## config.mk

```make
export PLATFORM = ihp-sg13g2
export DESIGN_NAME = player_unit
export DESIGN_NICKNAME = d
export VERILOG_FILES = /design/src/rtl/player_pkg.sv /design/src/rtl/frame_timer.sv /design/src/rtl/player_unit.sv
export SDC_FILE = /design/constraint.sdc
export NUM_CORES = 1
export LEC_CHECK = 0
export BUFFER_PORTS_ARGS = -buffer_cell sg13g2_buf_2
export CAP_MARGIN = 15
export CORE_MARGIN = 18
export CORE_UTILIZATION = 46
export DETAILED_ROUTE_END_ITERATION = 8
export GPL_TIMING_DRIVEN = 0
export PLACE_DENSITY_LB_ADDON = 0.1
export REMOVE_ABC_BUFFERS = 1
export SETUP_SLACK_MARGIN = 0.2
export SLEW_MARGIN = 20
export SYNTH_ARGS = -nofsm -noshare
export SYNTH_HDL_FRONTEND = slang
export SYNTH_SLANG_ARGS = --single-unit
```

## constraint.sdc

```tcl
create_clock -name clk -period 2 [get_ports clk]
set_input_delay 0.3 -clock clk [delete_from_list [all_inputs] [get_ports clk]]
set_output_delay 0.3 -clock clk [all_outputs]
set_load 0.005 [all_outputs]
```

## src/rtl/player_pkg.sv

```systemverilog
// Shared definitions for the player unit: opcodes, directions, instruction fields, FSM states
// and the one-axis step-and-clamp helper used for movement.
package player_pkg;

   localparam logic [3:0] OP_NOP = 4'b0000;
   localparam logic [3:0] OP_MOV = 4'b0101;
   localparam logic [3:0] OP_SHP = 4'b0110;

   localparam logic [3:0] DIR_UP    = 4'd0;
   localparam logic [3:0] DIR_RIGHT = 4'd1;
   localparam logic [3:0] DIR_DOWN  = 4'd2;
   localparam logic [3:0] DIR_LEFT  = 4'd3;

   typedef enum logic [1:0] {
      ALIVE  = 2'd0,
      INVULN = 2'd1,
      DEAD   = 2'd2
   } state_t;

   function automatic logic [3:0] instr_op(input logic [15:0] instr);
      return instr[15:12];
   endfunction

   function automatic logic [3:0] instr_dir(input logic [15:0] instr);
      return instr[11:8];
   endfunction

   function automatic logic [7:0] instr_operand(input logic [15:0] instr);
      return instr[7:0];
   endfunction

   // Widening to 11 bits keeps pos-step and pos+step from wrapping before the clamp.
   function automatic logic [9:0] step_clamp(input logic [9:0]  pos,
                                             input logic        inc,
                                             input logic [10:0] step,
                                             input logic [10:0] lo,
                                             input logic [10:0] hi);
      logic [10:0] p;
      logic [10:0] r;
      p = {1'b0, pos};
      if (inc) r = (p + step > hi) ? hi : p + step;
      else     r = (p < lo + step) ? lo : p - step;
      return 10'(r);
   endfunction

endpackage

```

## src/rtl/frame_timer.sv

```systemverilog
// Loadable down-counter advanced by frame_tick; done marks the tick that takes it from 1 to 0,
// idle is high while the count sits at zero.
module frame_timer #(
   parameter int WIDTH = 8
) (
   input  logic             clk,
   input  logic             reset,
   input  logic             load,
   input  logic [WIDTH-1:0] load_val,
   input  logic             tick,
   output logic             done,
   output logic             idle
);

   logic [WIDTH-1:0] count_q, count_d;

   always_comb begin
      count_d = count_q;
      if (load)                          count_d = load_val;
      else if (tick && count_q != '0)    count_d = count_q - WIDTH'(1);
   end

   always_ff @(posedge clk or posedge reset) begin
      if (reset) count_q <= '0;
      else       count_q <= count_d;
   end

   assign done = tick && (count_q == WIDTH'(1));
   assign idle = (count_q == '0);

endmodule

```

## src/rtl/player_unit.sv

```systemverilog
// Player instruction executor for DODGE: movement, HP/hit handling and the ALIVE/INVULN/DEAD FSM.
// Define HP_REGEN_EN to add slow HP regeneration while ALIVE.
module player_unit
   import player_pkg::*;
#(
   parameter int ARENA_X0    = 200,
   parameter int ARENA_X1    = 440,
   parameter int ARENA_Y0    = 240,
   parameter int ARENA_Y1    = 400,
   parameter int PLAYER_SIZE = 16,
   parameter int STEP        = 4,
   parameter int MAX_HP      = 20,
   parameter int HIT_DMG     = 3,
   parameter int INV_FRAMES  = 30
) (
   input  logic        clk,
   input  logic        reset,
   input  logic [15:0] instr,
   input  logic        frame_tick,
   input  logic        hit,
   output logic [9:0]  player_x,
   output logic [9:0]  player_y,
   output logic [7:0]  hp,
   output logic        is_move,
   output logic        invuln,
   output logic        is_death
);

   localparam logic [10:0] X_MIN = 11'(ARENA_X0);
   localparam logic [10:0] X_MAX = 11'(ARENA_X1 - PLAYER_SIZE);
   localparam logic [10:0] Y_MIN = 11'(ARENA_Y0);
   localparam logic [10:0] Y_MAX = 11'(ARENA_Y1 - PLAYER_SIZE);
   localparam logic [10:0] STP   = 11'(STEP);
   localparam logic [9:0]  X_RST = 10'((ARENA_X0 + ARENA_X1 - PLAYER_SIZE) / 2);
   localparam logic [9:0]  Y_RST = 10'((ARENA_Y0 + ARENA_Y1 - PLAYER_SIZE) / 2);
   localparam logic [7:0]  HP_MAX = 8'(MAX_HP);
   localparam logic [7:0]  DMG    = 8'(HIT_DMG);

   state_t      state_q, state_d;
   logic [9:0]  x_q, x_d, y_q, y_d, nx, ny;
   logic [7:0]  hp_q, hp_d, hp_cap, hp_hit;
   logic        move_q, move_d, invuln_q, invuln_d, death_q, death_d;
   logic        shp_acc, mov_acc, inv_load, inv_done, inv_idle;
   logic [3:0]  op, dir;
   logic [7:0]  operand;

   assign op      = instr_op(instr);
   assign dir     = instr_dir(instr);
   assign operand = instr_operand(instr);
   assign shp_acc = (op == OP_SHP);
   assign mov_acc = (op == OP_MOV) && frame_tick && (state_q != DEAD) && (dir <= DIR_LEFT);
   assign hp_cap  = (operand > HP_MAX) ? HP_MAX : operand;
   assign hp_hit  = (hp_q > DMG) ? hp_q - DMG : 8'd0;

   frame_timer #(.WIDTH(8)) u_inv_timer (
      .clk      (clk),
      .reset    (reset),
      .load     (inv_load),
      .load_val (8'(INV_FRAMES)),
      .tick     (frame_tick),
      .done     (inv_done),
      .idle     (inv_idle)
   );

`ifdef HP_REGEN_EN
   logic regen_load, regen_done, regen_idle;
   // The regen window restarts whenever HP is touched from outside or the player leaves ALIVE.
   assign regen_load = (state_q != ALIVE) || hit || shp_acc || regen_done || regen_idle;

   frame_timer #(.WIDTH(8)) u_regen_timer (
      .clk      (clk),
      .reset    (reset),
      .load     (regen_load),
      .load_val (8'd120),
      .tick     (frame_tick),
      .done     (regen_done),
      .idle     (regen_idle)
   );
`endif

   always_comb begin
      nx = x_q;
      ny = y_q;
      case (dir)
         DIR_UP:    ny = step_clamp(y_q, 1'b0, STP, Y_MIN, Y_MAX);
         DIR_DOWN:  ny = step_clamp(y_q, 1'b1, STP, Y_MIN, Y_MAX);
         DIR_LEFT:  nx = step_clamp(x_q, 1'b0, STP, X_MIN, X_MAX);
         DIR_RIGHT: nx = step_clamp(x_q, 1'b1, STP, X_MIN, X_MAX);
         default:   ;
      endcase
   end

   // NOTE: every always_comb target gets a default first so no path can infer a latch.
   always_comb begin
      state_d  = state_q;
      x_d      = x_q;
      y_d      = y_q;
      hp_d     = hp_q;
      move_d   = 1'b0;
      inv_load = 1'b0;

      if (mov_acc) begin
         x_d    = nx;
         y_d    = ny;
         move_d = (nx != x_q) || (ny != y_q);
      end

      if (shp_acc) begin
         hp_d    = hp_cap;
         state_d = (hp_cap == 8'd0) ? DEAD : ALIVE;
      end else begin
         case (state_q)
            ALIVE: begin
               if (hit) begin
                  hp_d = hp_hit;
                  if (hp_hit == 8'd0) begin
                     state_d = DEAD;
                  end else begin
                     state_d  = INVULN;
                     inv_load = 1'b1;
                  end
               end
`ifdef HP_REGEN_EN
               else if (regen_done && hp_q < HP_MAX) begin
                  hp_d = hp_q + 8'd1;
               end
`endif
            end
            INVULN:  if (inv_done || inv_idle) state_d = ALIVE;
            DEAD:    hp_d = 8'd0;
            default: state_d = ALIVE;
         endcase
      end

      invuln_d = (state_d == INVULN);
      death_d  = (state_d == DEAD);
   end

   // NOTE: sequential state uses non-blocking assignments so all flops sample the same cycle.
   always_ff @(posedge clk or posedge reset) begin
      if (reset) begin
         state_q  <= ALIVE;
         x_q      <= X_RST;
         y_q      <= Y_RST;
         hp_q     <= HP_MAX;
         move_q   <= 1'b0;
         invuln_q <= 1'b0;
         death_q  <= 1'b0;
      end else begin
         state_q  <= state_d;
         x_q      <= x_d;
         y_q      <= y_d;
         hp_q     <= hp_d;
         move_q   <= move_d;
         invuln_q <= invuln_d;
         death_q  <= death_d;
      end
   end

   assign player_x = x_q;
   assign player_y = y_q;
   assign hp       = hp_q;
   assign is_move  = move_q;
   assign invuln   = invuln_q;
   assign is_death = death_q;

endmodule
```

After elaboration in Yosys (flattened, before gate mapping)
Cells that the tools add are included.

operators by class
  add/subtract/negate cells = 6
  order comparisons = 7
  equal/unequal tests = 14
  mux-type cells = 24
  reduce and logical (&&, ||, !) cells = 16

operator list
  operator                                                      count
  2-to-1 mux 8 bit                                              6
  2-to-1 mux 10 bit                                             4
  case mux 10 bit (2 select lines)                              2
  zero test 8 bit                                               3
  adder 10 x 3 -> 11 bit (second input constant)                2
  > comparator 11 x 9 -> 1 bit (second input constant)          2
  less-than comparator 10 x 8 -> 1 bit (second input constant)  2
  != test 10 bit                                                2
  subtractor 10 x 3 -> 10 bit (second input constant)           2
  case mux 8 bit (2 select lines)                               1
  2-to-1 mux 2 bit                                              5
  equality test 4 x 2 -> 1 bit (second input constant)          2
  equality test 4 x 3 -> 1 bit (second input constant)          2
  equality test 8 x 1 -> 1 bit (second input constant)          1
  > comparator 8 x 2 -> 1 bit (second input constant)           1
  > comparator 8 x 5 -> 1 bit (second input constant)           1
  nonzero test 8 bit                                            1
  subtractor 8 x 1 -> 8 bit (second input constant)             1
  subtractor 8 x 2 -> 8 bit (second input constant)             1
  case mux 2 bit (3 select lines)                               1
  logical AND 1 bit                                             5
  2-to-1 mux 1 bit                                              5
  equality test 2 x 1 -> 1 bit (second input constant)          2
  equality test 2 bit (second input constant)                   2
  10 further kinds                                              11

storage, ports and cells
  flip-flop bits (word level) = 41
  output and inout bits = 31

Longest topological paths before layout
Gate-level depths: netlist (run 1).

  word-level depth = 8
  mapped depth = 10
  gate-level depth less buffers = 7

Hierarchy
A second synthesis (run 1) with hierarchy kept.

second synthesis, totals
  cells, all modules = 453
  area total of the unflattened synthesis = 5,819.8 µm²

by module, submodules not included
  module       instances  cells each  area an instance (µm²)  seq. area each (µm²)
  player_unit  1          393         4,918.2                 1,518.7
  frame_timer  1          60          901.6                   391.9

Worst setup path before layout (run 1)
No wires, ideal clock.

  path kind = in2reg
  start point = input instr[8]
  end point = register move_q (netlist: is_move)
  library setup time = 0.125 ns
  data arrival time = 1.431 ns
  setup slack = 0.445 ns
  cell stages on the path = 10
  buffers on the path = 3
  cells stage by stage = buf_16 > nor3_2 > nand3b_1 > buf_4 > or3_1 > buf_8 > o21ai_1 > and4_1 > and4_1 > a21oi_2

on the way
  cells in the longest elaborated chain, start to end = 5
  elaborated cells on any way between the ends = 12

ends and longest elaborated chain
  what                                                  RTL line            source
  from (decl)                                           player_unit.sv:18   input logic [15:0] instr,
  equality test 4 x 1 -> 1 bit (tied with other cells)  player_unit.sv:84   case (dir)
  case mux 10 bit (2 select lines)                      player_unit.sv:84
  != test 10 bit                                        player_unit.sv:105  move_d = (nx != x_q) || (ny != y_q);
  logical OR 1 bit                                      player_unit.sv:105
  2-to-1 mux 1 bit *                                    player_unit.sv:102  if (mov_acc) begin
  via move_d                                            player_unit.sv:42   logic move_q, move_d, invuln_q, invuln_d, death_q, death_d;
  to (signal assigned)                                  player_unit.sv:154  move_q <= move_d;
  to (decl)                                             player_unit.sv:42

The timed path passes the listed nets; every way through them passes the cells marked *.
A chain may end at the register's enable or synchronous reset.

Worst setup path in the final report (run 1)
  start point = register y_q[3] (netlist: player_y[3])
  end point = register move_q (netlist: is_move)

on the way
  cells in the longest elaborated chain, start to end = 7
  elaborated cells on any way between the ends = 10

ends and longest elaborated chain
  what                              RTL line            source
  from (decl)                       player_unit.sv:40   logic [9:0] x_q, x_d, y_q, y_d, nx, ny;
  from (signal assigned)            player_unit.sv:152  y_q <= y_d;
  adder 10 x 3 -> 11 bit            player_pkg.sv:41    if (inc) r = (p + step > hi) ? hi : p + step;
  > comparator 11 x 9 -> 1 bit      player_pkg.sv:41
  2-to-1 mux 10 bit                 player_pkg.sv:41
  case mux 10 bit (2 select lines)  player_unit.sv:84
  != test 10 bit *                  player_unit.sv:105
  logical OR 1 bit *                player_unit.sv:105
  2-to-1 mux 1 bit *                player_unit.sv:102
  via move_d                        player_unit.sv:42

Marks and branches as above.

==> flow_results.xml, run 1 <==
<?xml version="1.0" encoding="UTF-8"?>
<metrics>
  <group name="grt">
    <metric name="maximum_number_of_pins_on_one_net_before_global_route_repair" unit="">9</metric>
    <metric name="vias_in_the_first_global_route" unit="">3150</metric>
    <metric name="global_route_wire_length_before_repair" unit="um">20200</metric>
    <metric name="globalRouteOverflowTotal" unit="">0</metric>
    <metric name="track_usage" unit="%">8.24</metric>
    <metric name="number_of_antenna_violations_at_the_first_check_in_global_routing" unit="">0</metric>
  </group>
  <group name="sta">
    <metric name="accumulated_negative_setup_slack" unit="ns">0</metric>
    <metric name="tightestPinTransition" unit="ns">0.385</metric>
    <metric name="timing.clock.skew" unit="ns">0.0114</metric>
    <metric name="timing.max_slew.rel_slack" unit="%">84.6</metric>
    <metric name="setup_viol" unit="">0</metric>
    <metric name="fmaxAchievable" unit="MHz">587</metric>
    <metric name="fanout_violations" unit="">0</metric>
    <metric name="fin_crit" unit="ns">1.70</metric>
    <metric name="timing.final.crit_share" unit="%">85.1</metric>
    <metric name="grt_setup_unrepaired" unit="">no</metric>
    <metric name="finalHoldViolations" unit="">0</metric>
    <metric name="report.final.slew_viol_count" unit="">0</metric>
  </group>
  <group name="cts">
    <metric name="clk_pin_slew_worst_paths" unit="ns">0.05</metric>
    <metric name="h-tree-depth" unit="">3</metric>
    <metric name="clk-insertion-delay-late" unit="ns">0.23</metric>
    <metric name="ctsHoldBuffers" unit="">0</metric>
    <metric name="tritoncts" unit="">built</metric>
    <metric name="cts-root-to-sink-buffers" unit="">2</metric>
    <metric name="clock_sinks" unit="">39</metric>
    <metric name="cts-buffers-inserted" unit="">9</metric>
    <metric name="clk_root_buf" unit="">sg13g2_buf_4</metric>
  </group>
  <group name="pwr">
    <metric name="switching_share" unit="%">26.1</metric>
    <metric name="p_clk_share" unit="%">16.8</metric>
    <metric name="power.share.combinational" unit="%">22.4</metric>
    <metric name="worst_ir_drop_vdd" unit="uV">5960</metric>
    <metric name="net-switching-power" unit="mW">0.559</metric>
    <metric name="powerDensity" unit="nW/um^2">357</metric>
    <metric name="power_report.internal_total" unit="mW">1.59</metric>
    <metric name="pwr-share-seq" unit="%">60.9</metric>
    <metric name="leakagePower" unit="nW">370</metric>
  </group>
  <group name="die">
    <metric name="start_util" unit="%">48.1</metric>
    <metric name="tap_cells" unit="">0</metric>
    <metric name="fp.dieArea" unit="um^2">21400</metric>
    <metric name="num_rows" unit="">28</metric>
    <metric name="placeableCoreArea" unit="um^2">11600</metric>
    <metric name="boundaryPins" unit="">51</metric>
    <metric name="die_w" unit="um">146</metric>
    <metric name="die-height" unit="um">146</metric>
  </group>
  <group name="worst_hold_path">
    <metric name="worstHoldPathCells" unit="">3</metric>
    <metric name="worst_hold_path_type" unit="">in -&gt; reg</metric>
  </group>
  <group name="synth">
    <metric name="synthMostInstantiatedCell" unit="">sg13g2_o21ai_1</metric>
    <metric name="yosys_register_bits" unit="">39</metric>
    <metric name="postSynthCellCount" unit="">425</metric>
    <metric name="synth_top_cell_area_share" unit="%">34.1</metric>
    <metric name="synth_top_cell_by_area" unit="">sg13g2_dfrbpq_1</metric>
    <metric name="synth_flop_cell" unit="">sg13g2_dfrbpq_1</metric>
    <metric name="synth.distinct_cells" unit="">37</metric>
    <metric name="synthTopCellsByArea" unit="">sg13g2_dfrbpq_1 34%, sg13g2_o21ai_1 8.8%, sg13g2_nand2_1 5.6%</metric>
    <metric name="syn_area" unit="um^2">5600</metric>
    <metric name="seq_area_frac_synth" unit="%">34.1</metric>
    <metric name="most_frequent_cells_after_synthesis" unit="">54 x sg13g2_o21ai_1, 43 x sg13g2_nand2_1, 39 x sg13g2_dfrbpq_1, 34 x sg13g2_inv_1, 32 x sg13g2_nor2_1</metric>
    <metric name="synthesized_area_per_cell" unit="um^2">13.2</metric>
    <metric name="synth-warning-count" unit="">1</metric>
  </group>
  <group name="final_layout">
    <metric name="layout-drive-gt1-share" unit="%">16.2</metric>
    <metric name="finalCoreUtilization" unit="%">51.6</metric>
    <metric name="area_growth_syn_to_layout" unit="%">7.26</metric>
    <metric name="antenna_cells_inserted" unit="">0</metric>
    <metric name="final_net_count" unit="">502</metric>
  </group>
  <group name="routing">
    <metric name="num_vias" unit="">3203</metric>
    <metric name="wl_per_cell" unit="um">26.6</metric>
    <metric name="routed_wire_length" unit="um">12800</metric>
    <metric name="antenna_violating_nets_post_route" unit="">0</metric>
    <metric name="drt_first_iter_violations" unit="">315</metric>
    <metric name="drt-vias-per-instance" unit="">6.66</metric>
    <metric name="drt_first_pass_iters" unit="">4</metric>
    <metric name="remaining_drc_errors" unit="">0</metric>
  </group>
  <group name="setup_path">
    <metric name="timing.setup.critical_path_class" unit="">reg -&gt; reg</metric>
    <metric name="ff2ff_path_depth" unit="">8</metric>
    <metric name="worst-endpoint-arrival" unit="ns">1.80</metric>
    <metric name="worst_setup_path_startpoint" unit="">player_y[3]$_DFFE_PP1P_</metric>
    <metric name="timing.critical_path.from_type" unit="">flop</metric>
    <metric name="worstPathMaxFanout" unit="">8</metric>
    <metric name="critPathCapture" unit="">is_move$_DFF_PP0_</metric>
    <metric name="worst_setup_path_end_kind" unit="">flop</metric>
    <metric name="cp_data_required_time" unit="ns">2.10</metric>
    <metric name="rr_endpoint" unit="">is_move$_DFF_PP0_</metric>
    <metric name="worstReg2RegStart" unit="">player_y[3]$_DFFE_PP1P_</metric>
    <metric name="setup.reg_to_reg.worst_slack" unit="ns">0.30</metric>
  </group>
  <group name="place">
    <metric name="dp.final_hpwl" unit="um">9940</metric>
    <metric name="port_buffers" unit="">50</metric>
    <metric name="gpl.final_weighted_congestion" unit="">0.487</metric>
  </group>
  <group name="flow_run">
    <metric name="drv_cap" unit="">0</metric>
  </group>
  <group name="run_status">
    <metric name="run_status" unit="">finished, final reports clean</metric>
  </group>
</metrics>
[metrics by stage]
stage	hold slack (ns)	cell area [um^2]	setup slack (ns)	std cells	total power, mW
after floorplan	0.249	5190	0.458	393	1.60
after global placement	0.262	5650	0.0586	443	1.78
after detailed placement	0.263	5840	0.0542	469	1.79
after CTS	0.249	5970	0.289	479	2.16
after global routing	0.242	6010	0.203	481	2.26
final	0.262	6010	0.297	481	2.15
[worst min path at each step]
stage | endpoint | slack, ns | startpoint
global route | hp[3]$_DFFE_PP0P_ | 0.24 | instr[3]
finish | hp[3]$_DFFE_PP0P_ | 0.26 | instr[3]
floorplan | u_inv_timer.count_q[7]$_DFFE_PP0P_ | 0.25 | u_inv_timer.count_q[7]$_DFFE_PP0P_
global placement | u_inv_timer.count_q[7]$_DFFE_PP0P_ | 0.26 | u_inv_timer.count_q[7]$_DFFE_PP0P_
detailed placement | u_inv_timer.count_q[7]$_DFFE_PP0P_ | 0.26 | u_inv_timer.count_q[7]$_DFFE_PP0P_
CTS | hp[3]$_DFFE_PP0P_ | 0.25 | instr[3]
[layout by cell type, fill, tap and decap left out, types with 6 or more instances in the layout]
cell	count
sg13g2_o21ai_1	54
sg13g2_buf_2	50
sg13g2_nand2_1	43
sg13g2_dfrbpq_1	39
sg13g2_inv_1	35
sg13g2_nor2_1	32
sg13g2_buf_1	27
sg13g2_a21oi_1	26
sg13g2_nor3_1	21
sg13g2_nand3_1	21
sg13g2_nor2b_1	14
sg13g2_a22oi_1	14
sg13g2_a21o_1	13
sg13g2_buf_4	10
sg13g2_nand2b_1	9
sg13g2_and2_1	9
sg13g2_a221oi_1	8
sg13g2_nand4_1	6
sg13g2_or2_1	6
sg13g2_and4_1	6
sg13g2_nor4_1	6
[cells by family (layout without fill, tap and decap cells)]
| group | count (synthesis) | in the layout | synth area share, % |
|---|---|---|---|
| AND/OR/NAND/NOR | 200 | 200 | 33.3 |
| AO/OA/AOI/OAI | 117 | 117 | 21.2 |
| buffers and inverters | 66 | 122 | 10.6 |
| flip-flops | 39 | 39 | 34.1 |
| XOR/XNOR | 3 | 3 | 0.778 |
[critical path: stages, from the launching register on]
cell,delay (ns)
sg13g2_dfrbpq_1,0.21
sg13g2_buf_1,0.15
sg13g2_nand2b_2,0.19
sg13g2_nor4_2,0.24
sg13g2_or3_2,0.22
sg13g2_o21ai_1,0.09
sg13g2_a221oi_1,0.20
sg13g2_and4_1,0.21
sg13g2_a21oi_2,0.06
[power by group through the flow]
stage | combinational [mW] | sequential, mW | clock [mW]
after floorplan | 0.296 | 1.30 | 0
after detailed placement | 0.475 | 1.32 | 0
after global placement | 0.455 | 1.32 | 0
final | 0.480 | 1.31 | 0.359
after global routing | 0.542 | 1.32 | 0.404
after CTS | 0.480 | 1.31 | 0.373
[sequential cells by signal, indices dropped and copies added (netlist names)]
signal / count
invuln: 1
is_move: 1
u_inv_timer.count_q: 8
player_y: 10
player_x: 10
hp: 8
is_death: 1
[area by class of cell]
type / instances / area, um^2
sequential: 39 / 1910
fill: 714 / 5630
inverter: 34 / 185
clock inverter: 1 / 5.44
clock buffer: 9 / 131
multi-input combinational: 320 / 3110
timing repair buffer: 78 / 664
[metal layers]
metal	share of wire [%]	vias up	routed length [um]	GRT usage (%)
Metal1	-	1621	-	-
Metal2	49	1446	6290	21.4
Metal3	44	134	5610	12.3
Metal4	7.1	2	904	0.389
Metal5	0.047	-	6	0
[what timing repair did]
item | CTS | global route
resized for setup | 0 | 2
hold endpoints to repair | 0 | 0
endpoints found under the setup margin | 0 | 4
setup buffers | 0 | 2
Power figures use the tool's default switching activity.
==> run 2, diff against run 1 <==
--- a/config.mk
+++ b/config.mk
@@ -5,11 +5,12 @@
 export SDC_FILE = /design/constraint.sdc
 export NUM_CORES = 1
 export LEC_CHECK = 0
-export BUFFER_PORTS_ARGS = -buffer_cell sg13g2_buf_2
+export ABC_AREA = 1
 export CAP_MARGIN = 15
 export CORE_MARGIN = 18
 export CORE_UTILIZATION = 46
 export DETAILED_ROUTE_END_ITERATION = 8
+export DONT_BUFFER_PORTS = 1
 export GPL_TIMING_DRIVEN = 0
 export PLACE_DENSITY_LB_ADDON = 0.1
 export REMOVE_ABC_BUFFERS = 1
==> constraint.sdc (replaced) <==
create_clock -name clk -period 2 [get_ports clk]
set_input_delay 0.3 -clock clk [delete_from_list [all_inputs] [get_ports clk]]
set_output_delay 0.3 -clock clk [all_outputs]
set_load 0.1 [all_outputs]
==> run 2 against run 1 <==
Power up 23%. Clock skew down 0.00074 ns. Maximum frequency about the same. Design area down 10%. Non-clock buffer count down 57. Combinational power up 37%. Clock power down 1%. Final cell count down 7.3%. Largest power group unchanged. Core utilization down 0.52 points.
==> flow_results.xml, run 2 <==
<?xml version="1.0" encoding="UTF-8"?>
<metrics>
  <group name="run_status">
    <metric name="run_status" unit="">finished, final reports clean</metric>
  </group>
  <group name="setup_path">
    <metric name="critical-path-slowest-cell" unit="">sg13g2_dfrbpq_2</metric>
    <metric name="timing.critical_path.max_delay_family" unit="">simple AND/OR/NAND/NOR gates</metric>
    <metric name="worst-endpoint-arrival" unit="ns">1.81</metric>
    <metric name="worst_setup_path_end_kind" unit="">flop</metric>
    <metric name="cp_bufs_invs" unit="">2</metric>
    <metric name="timing.setup.critical_path_class" unit="">reg -&gt; reg</metric>
    <metric name="path_cells" unit="">nor2_1, nand3_1, buf_4, nor2_2, a21oi_1, a21oi_1, inv_1, nor2b_1, nor2_1, nor2_1, nand2_2, nor2_2, nand3_1, nor2_1, nor2b_1</metric>
    <metric name="timing.critical_path.from_type" unit="">flop</metric>
    <metric name="timing.critical_path.mode_cell" unit="">sg13g2_nor2_1</metric>
    <metric name="max_stage_delay" unit="ns">0.33</metric>
    <metric name="worstPathMaxFanout" unit="">4</metric>
    <metric name="cp_data_required_time" unit="ns">2.10</metric>
  </group>
  <group name="place">
    <metric name="gpl.final_weighted_congestion" unit="">0.468</metric>
    <metric name="dp.final_hpwl" unit="um">8450</metric>
    <metric name="port_buffers" unit="">0</metric>
    <metric name="post-place-cells" unit="">428</metric>
  </group>
  <group name="synth">
    <metric name="most_frequent_cells_after_synthesis" unit="">94 x sg13g2_nand2_1, 55 x sg13g2_inv_1, 52 x sg13g2_nor2_1, 39 x sg13g2_dfrbpq_1, 36 x sg13g2_nand3_1</metric>
    <metric name="seq_area_frac_synth" unit="%">38.1</metric>
    <metric name="synth_top_cell_area_share" unit="%">38.1</metric>
    <metric name="synthMostInstantiatedCell" unit="">sg13g2_nand2_1</metric>
    <metric name="postSynthCellCount" unit="">418</metric>
    <metric name="synthTopCellsByArea" unit="">sg13g2_dfrbpq_1 38%, sg13g2_nand2_1 14%, sg13g2_nor2_1 7.5%</metric>
    <metric name="synthesized_area_per_cell" unit="um^2">12.0</metric>
    <metric name="synth.distinct_cells" unit="">26</metric>
    <metric name="yosys_register_bits" unit="">39</metric>
    <metric name="synth_top_cell_by_area" unit="">sg13g2_dfrbpq_1</metric>
    <metric name="synth-warning-count" unit="">1</metric>
    <metric name="syn_area" unit="um^2">5010</metric>
    <metric name="synth_flop_cell" unit="">sg13g2_dfrbpq_1</metric>
  </group>
  <group name="sta">
    <metric name="timing.max_slew.rel_slack" unit="%">79.9</metric>
    <metric name="finalHoldViolations" unit="">0</metric>
    <metric name="timing.final.crit_share" unit="%">85.1</metric>
    <metric name="fanout_violations" unit="">0</metric>
    <metric name="timing.clock.skew" unit="ns">0.0107</metric>
    <metric name="worst_hold_slack" unit="ns">0.218</metric>
    <metric name="report.final.slew_viol_count" unit="">0</metric>
    <metric name="tightestPinTransition" unit="ns">0.503</metric>
    <metric name="fmaxAchievable" unit="MHz">587</metric>
    <metric name="fin_crit" unit="ns">1.70</metric>
    <metric name="setup_viol" unit="">0</metric>
    <metric name="grt_setup_unrepaired" unit="">yes</metric>
  </group>
  <group name="cts">
    <metric name="cts-buffers-inserted" unit="">9</metric>
    <metric name="cts-root-to-sink-buffers" unit="">2</metric>
    <metric name="clock_sinks" unit="">39</metric>
    <metric name="tritoncts" unit="">built</metric>
    <metric name="clk_pin_slew_worst_paths" unit="ns">0.04</metric>
    <metric name="h-tree-depth" unit="">3</metric>
    <metric name="ctsHoldBuffers" unit="">0</metric>
    <metric name="clk-insertion-delay-late" unit="ns">0.23</metric>
    <metric name="clk_root_buf" unit="">sg13g2_buf_4</metric>
  </group>
  <group name="final_layout">
    <metric name="most-common-layout-cells" unit="">88 x sg13g2_nand2_1, 49 x sg13g2_inv_1, 45 x sg13g2_nor2_1, 36 x sg13g2_nand3_1, 34 x sg13g2_o21ai_1</metric>
    <metric name="sequential_cell_area" unit="um^2">1930</metric>
    <metric name="antenna_cells_inserted" unit="">0</metric>
    <metric name="combined_area_of_the_multi_input_logic_cells" unit="um^2">2800</metric>
    <metric name="layout_commonest_cell" unit="">sg13g2_nand2_1</metric>
    <metric name="finalCoreUtilization" unit="%">51.1</metric>
    <metric name="final_net_count" unit="">467</metric>
    <metric name="fillers" unit="">673</metric>
    <metric name="layout.cells.non_filler" unit="">446</metric>
    <metric name="layout-drive-gt1-share" unit="%">15.2</metric>
    <metric name="area_growth_syn_to_layout" unit="%">7.89</metric>
  </group>
  <group name="grt">
    <metric name="maximum_number_of_pins_on_one_net_before_global_route_repair" unit="">9</metric>
    <metric name="globalRouteOverflowTotal" unit="">0</metric>
    <metric name="track_usage" unit="%">7.54</metric>
    <metric name="global_route_wire_length_before_repair" unit="um">16800</metric>
    <metric name="number_of_antenna_violations_at_the_first_check_in_global_routing" unit="">0</metric>
    <metric name="vias_in_the_first_global_route" unit="">2806</metric>
  </group>
  <group name="routing">
    <metric name="antenna_violating_nets_post_route" unit="">0</metric>
    <metric name="wl_per_cell" unit="um">24.2</metric>
    <metric name="remaining_drc_errors" unit="">0</metric>
    <metric name="drt_first_iter_violations" unit="">232</metric>
    <metric name="drt-vias-per-instance" unit="">6.30</metric>
    <metric name="num_vias" unit="">2808</metric>
    <metric name="drt_first_pass_iters" unit="">4</metric>
    <metric name="routed_wire_length" unit="um">10800</metric>
  </group>
  <group name="pwr">
    <metric name="totalPowerFinal" unit="mW">2.65</metric>
    <metric name="powerDensity" unit="nW/um^2">489</metric>
    <metric name="leakagePower" unit="nW">334</metric>
    <metric name="worst_ir_drop_vdd" unit="uV">6160</metric>
  </group>
  <group name="die">
    <metric name="die_w" unit="um">140</metric>
    <metric name="placeableCoreArea" unit="um^2">10600</metric>
    <metric name="start_util" unit="%">47.4</metric>
    <metric name="fp.dieArea" unit="um^2">19700</metric>
    <metric name="num_rows" unit="">27</metric>
    <metric name="tap_cells" unit="">0</metric>
    <metric name="die-height" unit="um">140</metric>
    <metric name="boundaryPins" unit="">51</metric>
  </group>
  <group name="flow_run">
    <metric name="drv_cap" unit="">0</metric>
  </group>
  <group name="worst_hold_path">
    <metric name="worst_hold_path_type" unit="">in -&gt; reg</metric>
  </group>
</metrics>
## run 2: power by group
group | switching [mW] | internal (mW)
sequential | 0.382 | 1.25
combinational | 0.455 | 0.203
clock | 0.187 | 0.167
## run 2: cells by family after synthesis
group                  count (synthesis)  share of synthesized area, %
AND/OR/NAND/NOR                      242                          39.7
AO/OA/AOI/OAI                         69                          12.8
flip-flops                            39                          38.1
XOR/XNOR                               6                          1.74
buffers and inverters                 62                          7.60
## run 2: worst paths after layout
path	startpoint	endpoint	slack, ns	depth (start not counted)
hold reg to reg	u_inv_timer.count_q[7]$_DFFE_PP0P_	u_inv_timer.count_q[7]$_DFFE_PP0P_	0.29	1
min in group asynchronous	reset	player_x[9]$_DFFE_PP0P_	0.40	2
hold / removal	instr[0]	hp[0]$_DFFE_PP0P_	0.22	2
setup / recovery	player_y[2]$_DFFE_PP0P_	is_move$_DFF_PP0_	0.30	15
setup reg to reg	player_y[2]$_DFFE_PP0P_	is_move$_DFF_PP0_	0.30	15
max in group asynchronous	reset	player_x[3]$_DFFE_PP1P_	1.02	4
## run 2: metrics by stage
stage | worst slack (ns) | setup TNS (ns) | area (um^2)
global placement | -0.462 | -3.29 | 4970
global route | 0.144 | 0 | 5410
detailed placement | -0.119 | -0.262 | 5070
floorplan | 0.163 | 0 | 4970
CTS | 0.210 | 0 | 5260
finish | 0.298 | 0 | 5410
## run 2: area by class of cell
class | instances | area share, %
multi-input cells | 317 | 51.8
repair buffers | 21 | 3.02
clock buffers | 9 | 2.42
clock inverters | 1 | 0.101
inverters | 59 | 6.85
flip-flops and latches | 39 | 35.8
## run 2: metal layers
layer   GRT usage, %  routed length, um
Metal2          19.0               5730
Metal5             0                 23
Metal4             0                284
Metal3          12.0               4760
## run 2: what timing repair did
action / CTS / global route
setup buffers: 2 / 6
pin swaps: 0 / 4
hold endpoints to repair: 0 / 0
gates resized for setup: 15 / 29
endpoints found under the setup margin: 9 / 4
==> run 3, diff against run 2 <==
==> constraint.sdc (replaced) <==
create_clock -name clk -period 2 [get_ports clk]
set_input_delay 0.3 -clock clk [delete_from_list [all_inputs] [get_ports clk]]
set_output_delay 0.3 -clock clk [all_outputs]
set_load 0.02 [all_outputs]
==> run 3 against run 2 <==
Clock power hardly changed. Power is 13% lower. Combinational power is 17% lower. Hold slack worse by 0.0039 ns. Core utilization is 1.2 points lower. First-iteration DRC count is 5.2% lower. Clock-buffer cell count stayed put. Clock skew hardly changed. Register-to-register slack better by 0.06 ns. Flip-flop and latch count stayed put.
==> flow_results.xml, run 3 (synthesis results as in run 2) <==
<?xml version="1.0" encoding="UTF-8"?>
<metrics>
  <group name="run_status">
    <metric name="run_status" unit="">finished, final reports clean</metric>
  </group>
  <group name="final_layout">
    <metric name="combined_area_of_the_multi_input_logic_cells" unit="um^2">2750</metric>
    <metric name="layout_commonest_cell" unit="">sg13g2_nand2_1</metric>
    <metric name="final_net_count" unit="">464</metric>
    <metric name="antenna_cells_inserted" unit="">0</metric>
    <metric name="fillers" unit="">678</metric>
    <metric name="most-common-layout-cells" unit="">92 x sg13g2_nand2_1, 55 x sg13g2_inv_1, 50 x sg13g2_nor2_1, 36 x sg13g2_nand3_1, 35 x sg13g2_dfrbpq_1</metric>
    <metric name="layout-drive-gt1-share" unit="%">8.58</metric>
    <metric name="area_growth_syn_to_layout" unit="%">5.32</metric>
    <metric name="finalCoreUtilization" unit="%">49.9</metric>
    <metric name="final_design_area_no_fill" unit="um^2">5280</metric>
    <metric name="sequential_cell_area" unit="um^2">1920</metric>
    <metric name="layout.cells.non_filler" unit="">443</metric>
  </group>
  <group name="cts">
    <metric name="clk-insertion-delay-late" unit="ns">0.23</metric>
    <metric name="cts-buffers-inserted" unit="">9</metric>
    <metric name="clock_sinks" unit="">39</metric>
    <metric name="h-tree-depth" unit="">3</metric>
    <metric name="clk_pin_slew_worst_paths" unit="ns">0.04</metric>
    <metric name="tritoncts" unit="">built</metric>
    <metric name="cts-root-to-sink-buffers" unit="">2</metric>
    <metric name="clk_root_buf" unit="">sg13g2_buf_4</metric>
  </group>
  <group name="sta">
    <metric name="fmaxAchievable" unit="MHz">609</metric>
    <metric name="fin_crit" unit="ns">1.64</metric>
    <metric name="tightestPinTransition" unit="ns">0.270</metric>
    <metric name="report.final.slew_viol_count" unit="">0</metric>
    <metric name="grt_setup_unrepaired" unit="">no</metric>
    <metric name="setup_viol" unit="">0</metric>
    <metric name="timing.final.crit_share" unit="%">82.1</metric>
    <metric name="timing.clock.skew" unit="ns">0.0103</metric>
    <metric name="finalHoldViolations" unit="">0</metric>
    <metric name="timing.max_slew.rel_slack" unit="%">89.2</metric>
    <metric name="fanout_violations" unit="">0</metric>
  </group>
  <group name="pwr">
    <metric name="powerDensity" unit="nW/um^2">435</metric>
    <metric name="power.share.combinational" unit="%">23.7</metric>
    <metric name="worst_ir_drop_vdd" unit="uV">3960</metric>
    <metric name="pwr-share-seq" unit="%">61.0</metric>
    <metric name="p_clk_share" unit="%">15.4</metric>
    <metric name="switching_share" unit="%">30.1</metric>
    <metric name="power_report.internal_total" unit="mW">1.61</metric>
    <metric name="totalPowerFinal" unit="mW">2.30</metric>
    <metric name="leakagePower" unit="nW">339</metric>
    <metric name="net-switching-power" unit="mW">0.692</metric>
  </group>
  <group name="flow_run">
    <metric name="drv_cap" unit="">0</metric>
  </group>
  <group name="setup_path">
    <metric name="timing.critical_path.from_type" unit="">input pin</metric>
    <metric name="critPathCapture" unit="">is_move$_DFF_PP0_</metric>
    <metric name="worst_setup_path_startpoint" unit="">instr[10]</metric>
    <metric name="timing.setup.critical_path_class" unit="">in -&gt; reg</metric>
    <metric name="worstPathMaxFanout" unit="">8</metric>
    <metric name="worstReg2RegStart" unit="">player_y[7]$_DFFE_PP0P_</metric>
    <metric name="setup.reg_to_reg.worst_slack" unit="ns">0.36</metric>
    <metric name="cp_data_required_time" unit="ns">2.11</metric>
    <metric name="rr_endpoint" unit="">is_move$_DFF_PP0_</metric>
    <metric name="worst-endpoint-arrival" unit="ns">1.75</metric>
    <metric name="ff2ff_path_depth" unit="">15</metric>
    <metric name="worst_setup_path_end_kind" unit="">flop</metric>
  </group>
  <group name="routing">
    <metric name="drt-vias-per-instance" unit="">6.28</metric>
    <metric name="drt_first_iter_violations" unit="">220</metric>
    <metric name="antenna_violating_nets_post_route" unit="">0</metric>
    <metric name="remaining_drc_errors" unit="">0</metric>
    <metric name="drt_first_pass_iters" unit="">4</metric>
    <metric name="routed_wire_length" unit="um">10700</metric>
    <metric name="route.metal4.wl" unit="um">369</metric>
    <metric name="num_vias" unit="">2783</metric>
    <metric name="wl_per_cell" unit="um">24.1</metric>
    <metric name="metal2_length" unit="um">5530</metric>
    <metric name="detailroute.wirelength.metal3" unit="um">4770</metric>
  </group>
  <group name="grt">
    <metric name="globalRouteOverflowTotal" unit="">0</metric>
    <metric name="global_route_wire_length_before_repair" unit="um">16900</metric>
    <metric name="vias_in_the_first_global_route" unit="">2798</metric>
    <metric name="number_of_antenna_violations_at_the_first_check_in_global_routing" unit="">0</metric>
    <metric name="maximum_number_of_pins_on_one_net_before_global_route_repair" unit="">9</metric>
    <metric name="track_usage" unit="%">7.56</metric>
  </group>
  <group name="die">
    <metric name="start_util" unit="%">47.4</metric>
    <metric name="die_w" unit="um">140</metric>
    <metric name="die-height" unit="um">140</metric>
    <metric name="placeableCoreArea" unit="um^2">10600</metric>
    <metric name="num_rows" unit="">27</metric>
    <metric name="boundaryPins" unit="">51</metric>
    <metric name="tap_cells" unit="">0</metric>
    <metric name="fp.dieArea" unit="um^2">19700</metric>
  </group>
  <group name="place">
    <metric name="post-place-cells" unit="">428</metric>
    <metric name="detailed_place.area" unit="um^2">5070</metric>
    <metric name="gpl.final_weighted_congestion" unit="">0.468</metric>
    <metric name="port_buffers" unit="">0</metric>
    <metric name="dp.final_hpwl" unit="um">8450</metric>
  </group>
  <group name="worst_hold_path">
    <metric name="hold_start" unit="">instr[0]</metric>
    <metric name="worst_hold_path_type" unit="">in -&gt; reg</metric>
  </group>
</metrics>
==> run 3: cell count changes in the layout (fill, tap and decap cells not counted), sizes merged <==
cell	change
buf	-3
==> run 3: metrics by stage <==
| step | setup slack [ns] | TNS, ns | hold WS (ns) |
|---|---|---|---|
| floorplan | 0.384 | 0 | 0.265 |
| global placement | -0.205 | -0.828 | 0.277 |
| detailed placement | 0.152 | 0 | 0.285 |
| CTS | 0.205 | 0 | 0.202 |
| global route | 0.186 | 0 | 0.202 |
| finish | 0.357 | 0 | 0.214 |
==> run 3: worst min path at each step <==
| stage | end | slack (ns) | cells past startpoint |
|---|---|---|---|
| after floorplan | u_inv_timer.count_q[7]$_DFFE_PP0P_ | 0.26 | 1 |
| after global placement | u_inv_timer.count_q[7]$_DFFE_PP0P_ | 0.28 | 1 |
| after detailed placement | u_inv_timer.count_q[7]$_DFFE_PP0P_ | 0.28 | 1 |
| after CTS | hp[0]$_DFFE_PP0P_ | 0.20 | 2 |
| after global routing | hp[0]$_DFFE_PP0P_ | 0.20 | 2 |
| final | hp[0]$_DFFE_PP0P_ | 0.21 | 2 |
==> run 3: power groups by stage <==
stage          combinational [mW]  sequential [mW]  clock, mW
3_5_place_dp                0.533             1.42          0
5_1_grt                     0.620             1.42      0.399
3_3_place_gp                0.518             1.42          0
6_report                    0.544             1.40      0.354
2_1_floorplan               0.425             1.37          0
4_1_cts                     0.537             1.40      0.367
==> run 3: worst max-delay path, stage by stage <==
cell and delay [ns]:
sg13g2_nor2_2 0.08, sg13g2_nand2_2 0.08, sg13g2_buf_1 0.17, sg13g2_nor2_2 0.15, sg13g2_inv_2 0.06, sg13g2_nor3_2 0.18
sg13g2_nand2_2 0.09, sg13g2_o21ai_1 0.18, sg13g2_nor2_1 0.08, sg13g2_nor2_2 0.06, sg13g2_nand2_2 0.05, sg13g2_nor2_2 0.05
sg13g2_nand3_1 0.08, sg13g2_nor2_1 0.08, sg13g2_nor2b_1 0.04
==> run 3: area by class of cell <==
cell class | count | area share [%]
repair buffers | 18 | 2.51
clock inverters | 1 | 0.103
inverters | 59 | 6.53
multi-input cells | 317 | 52.0
clock buffers | 9 | 2.48
flip-flops and latches | 39 | 36.3
==> run 3: metal layers <==
layer | vias up | share of wire, % | GRT usage (%)
Metal1 | 1436 | - | -
Metal2 | 1286 | 52 | 19.1
Metal3 | 61 | 45 | 12.0
Metal4 | 0 | 3.5 | 0
Metal5 | - | 0 | 0
==> run 3: repair_timing <==
| action | in CTS | in global routing |
|---|---|---|
| setup buffers | 0 | 5 |
| hold buffers | 0 | 0 |
| pin swaps | 0 | 2 |
| setup endpoints to repair | 1 | 7 |
| resized for setup | 1 | 11 |
| endpoints found under the hold margin | 0 | 0 |
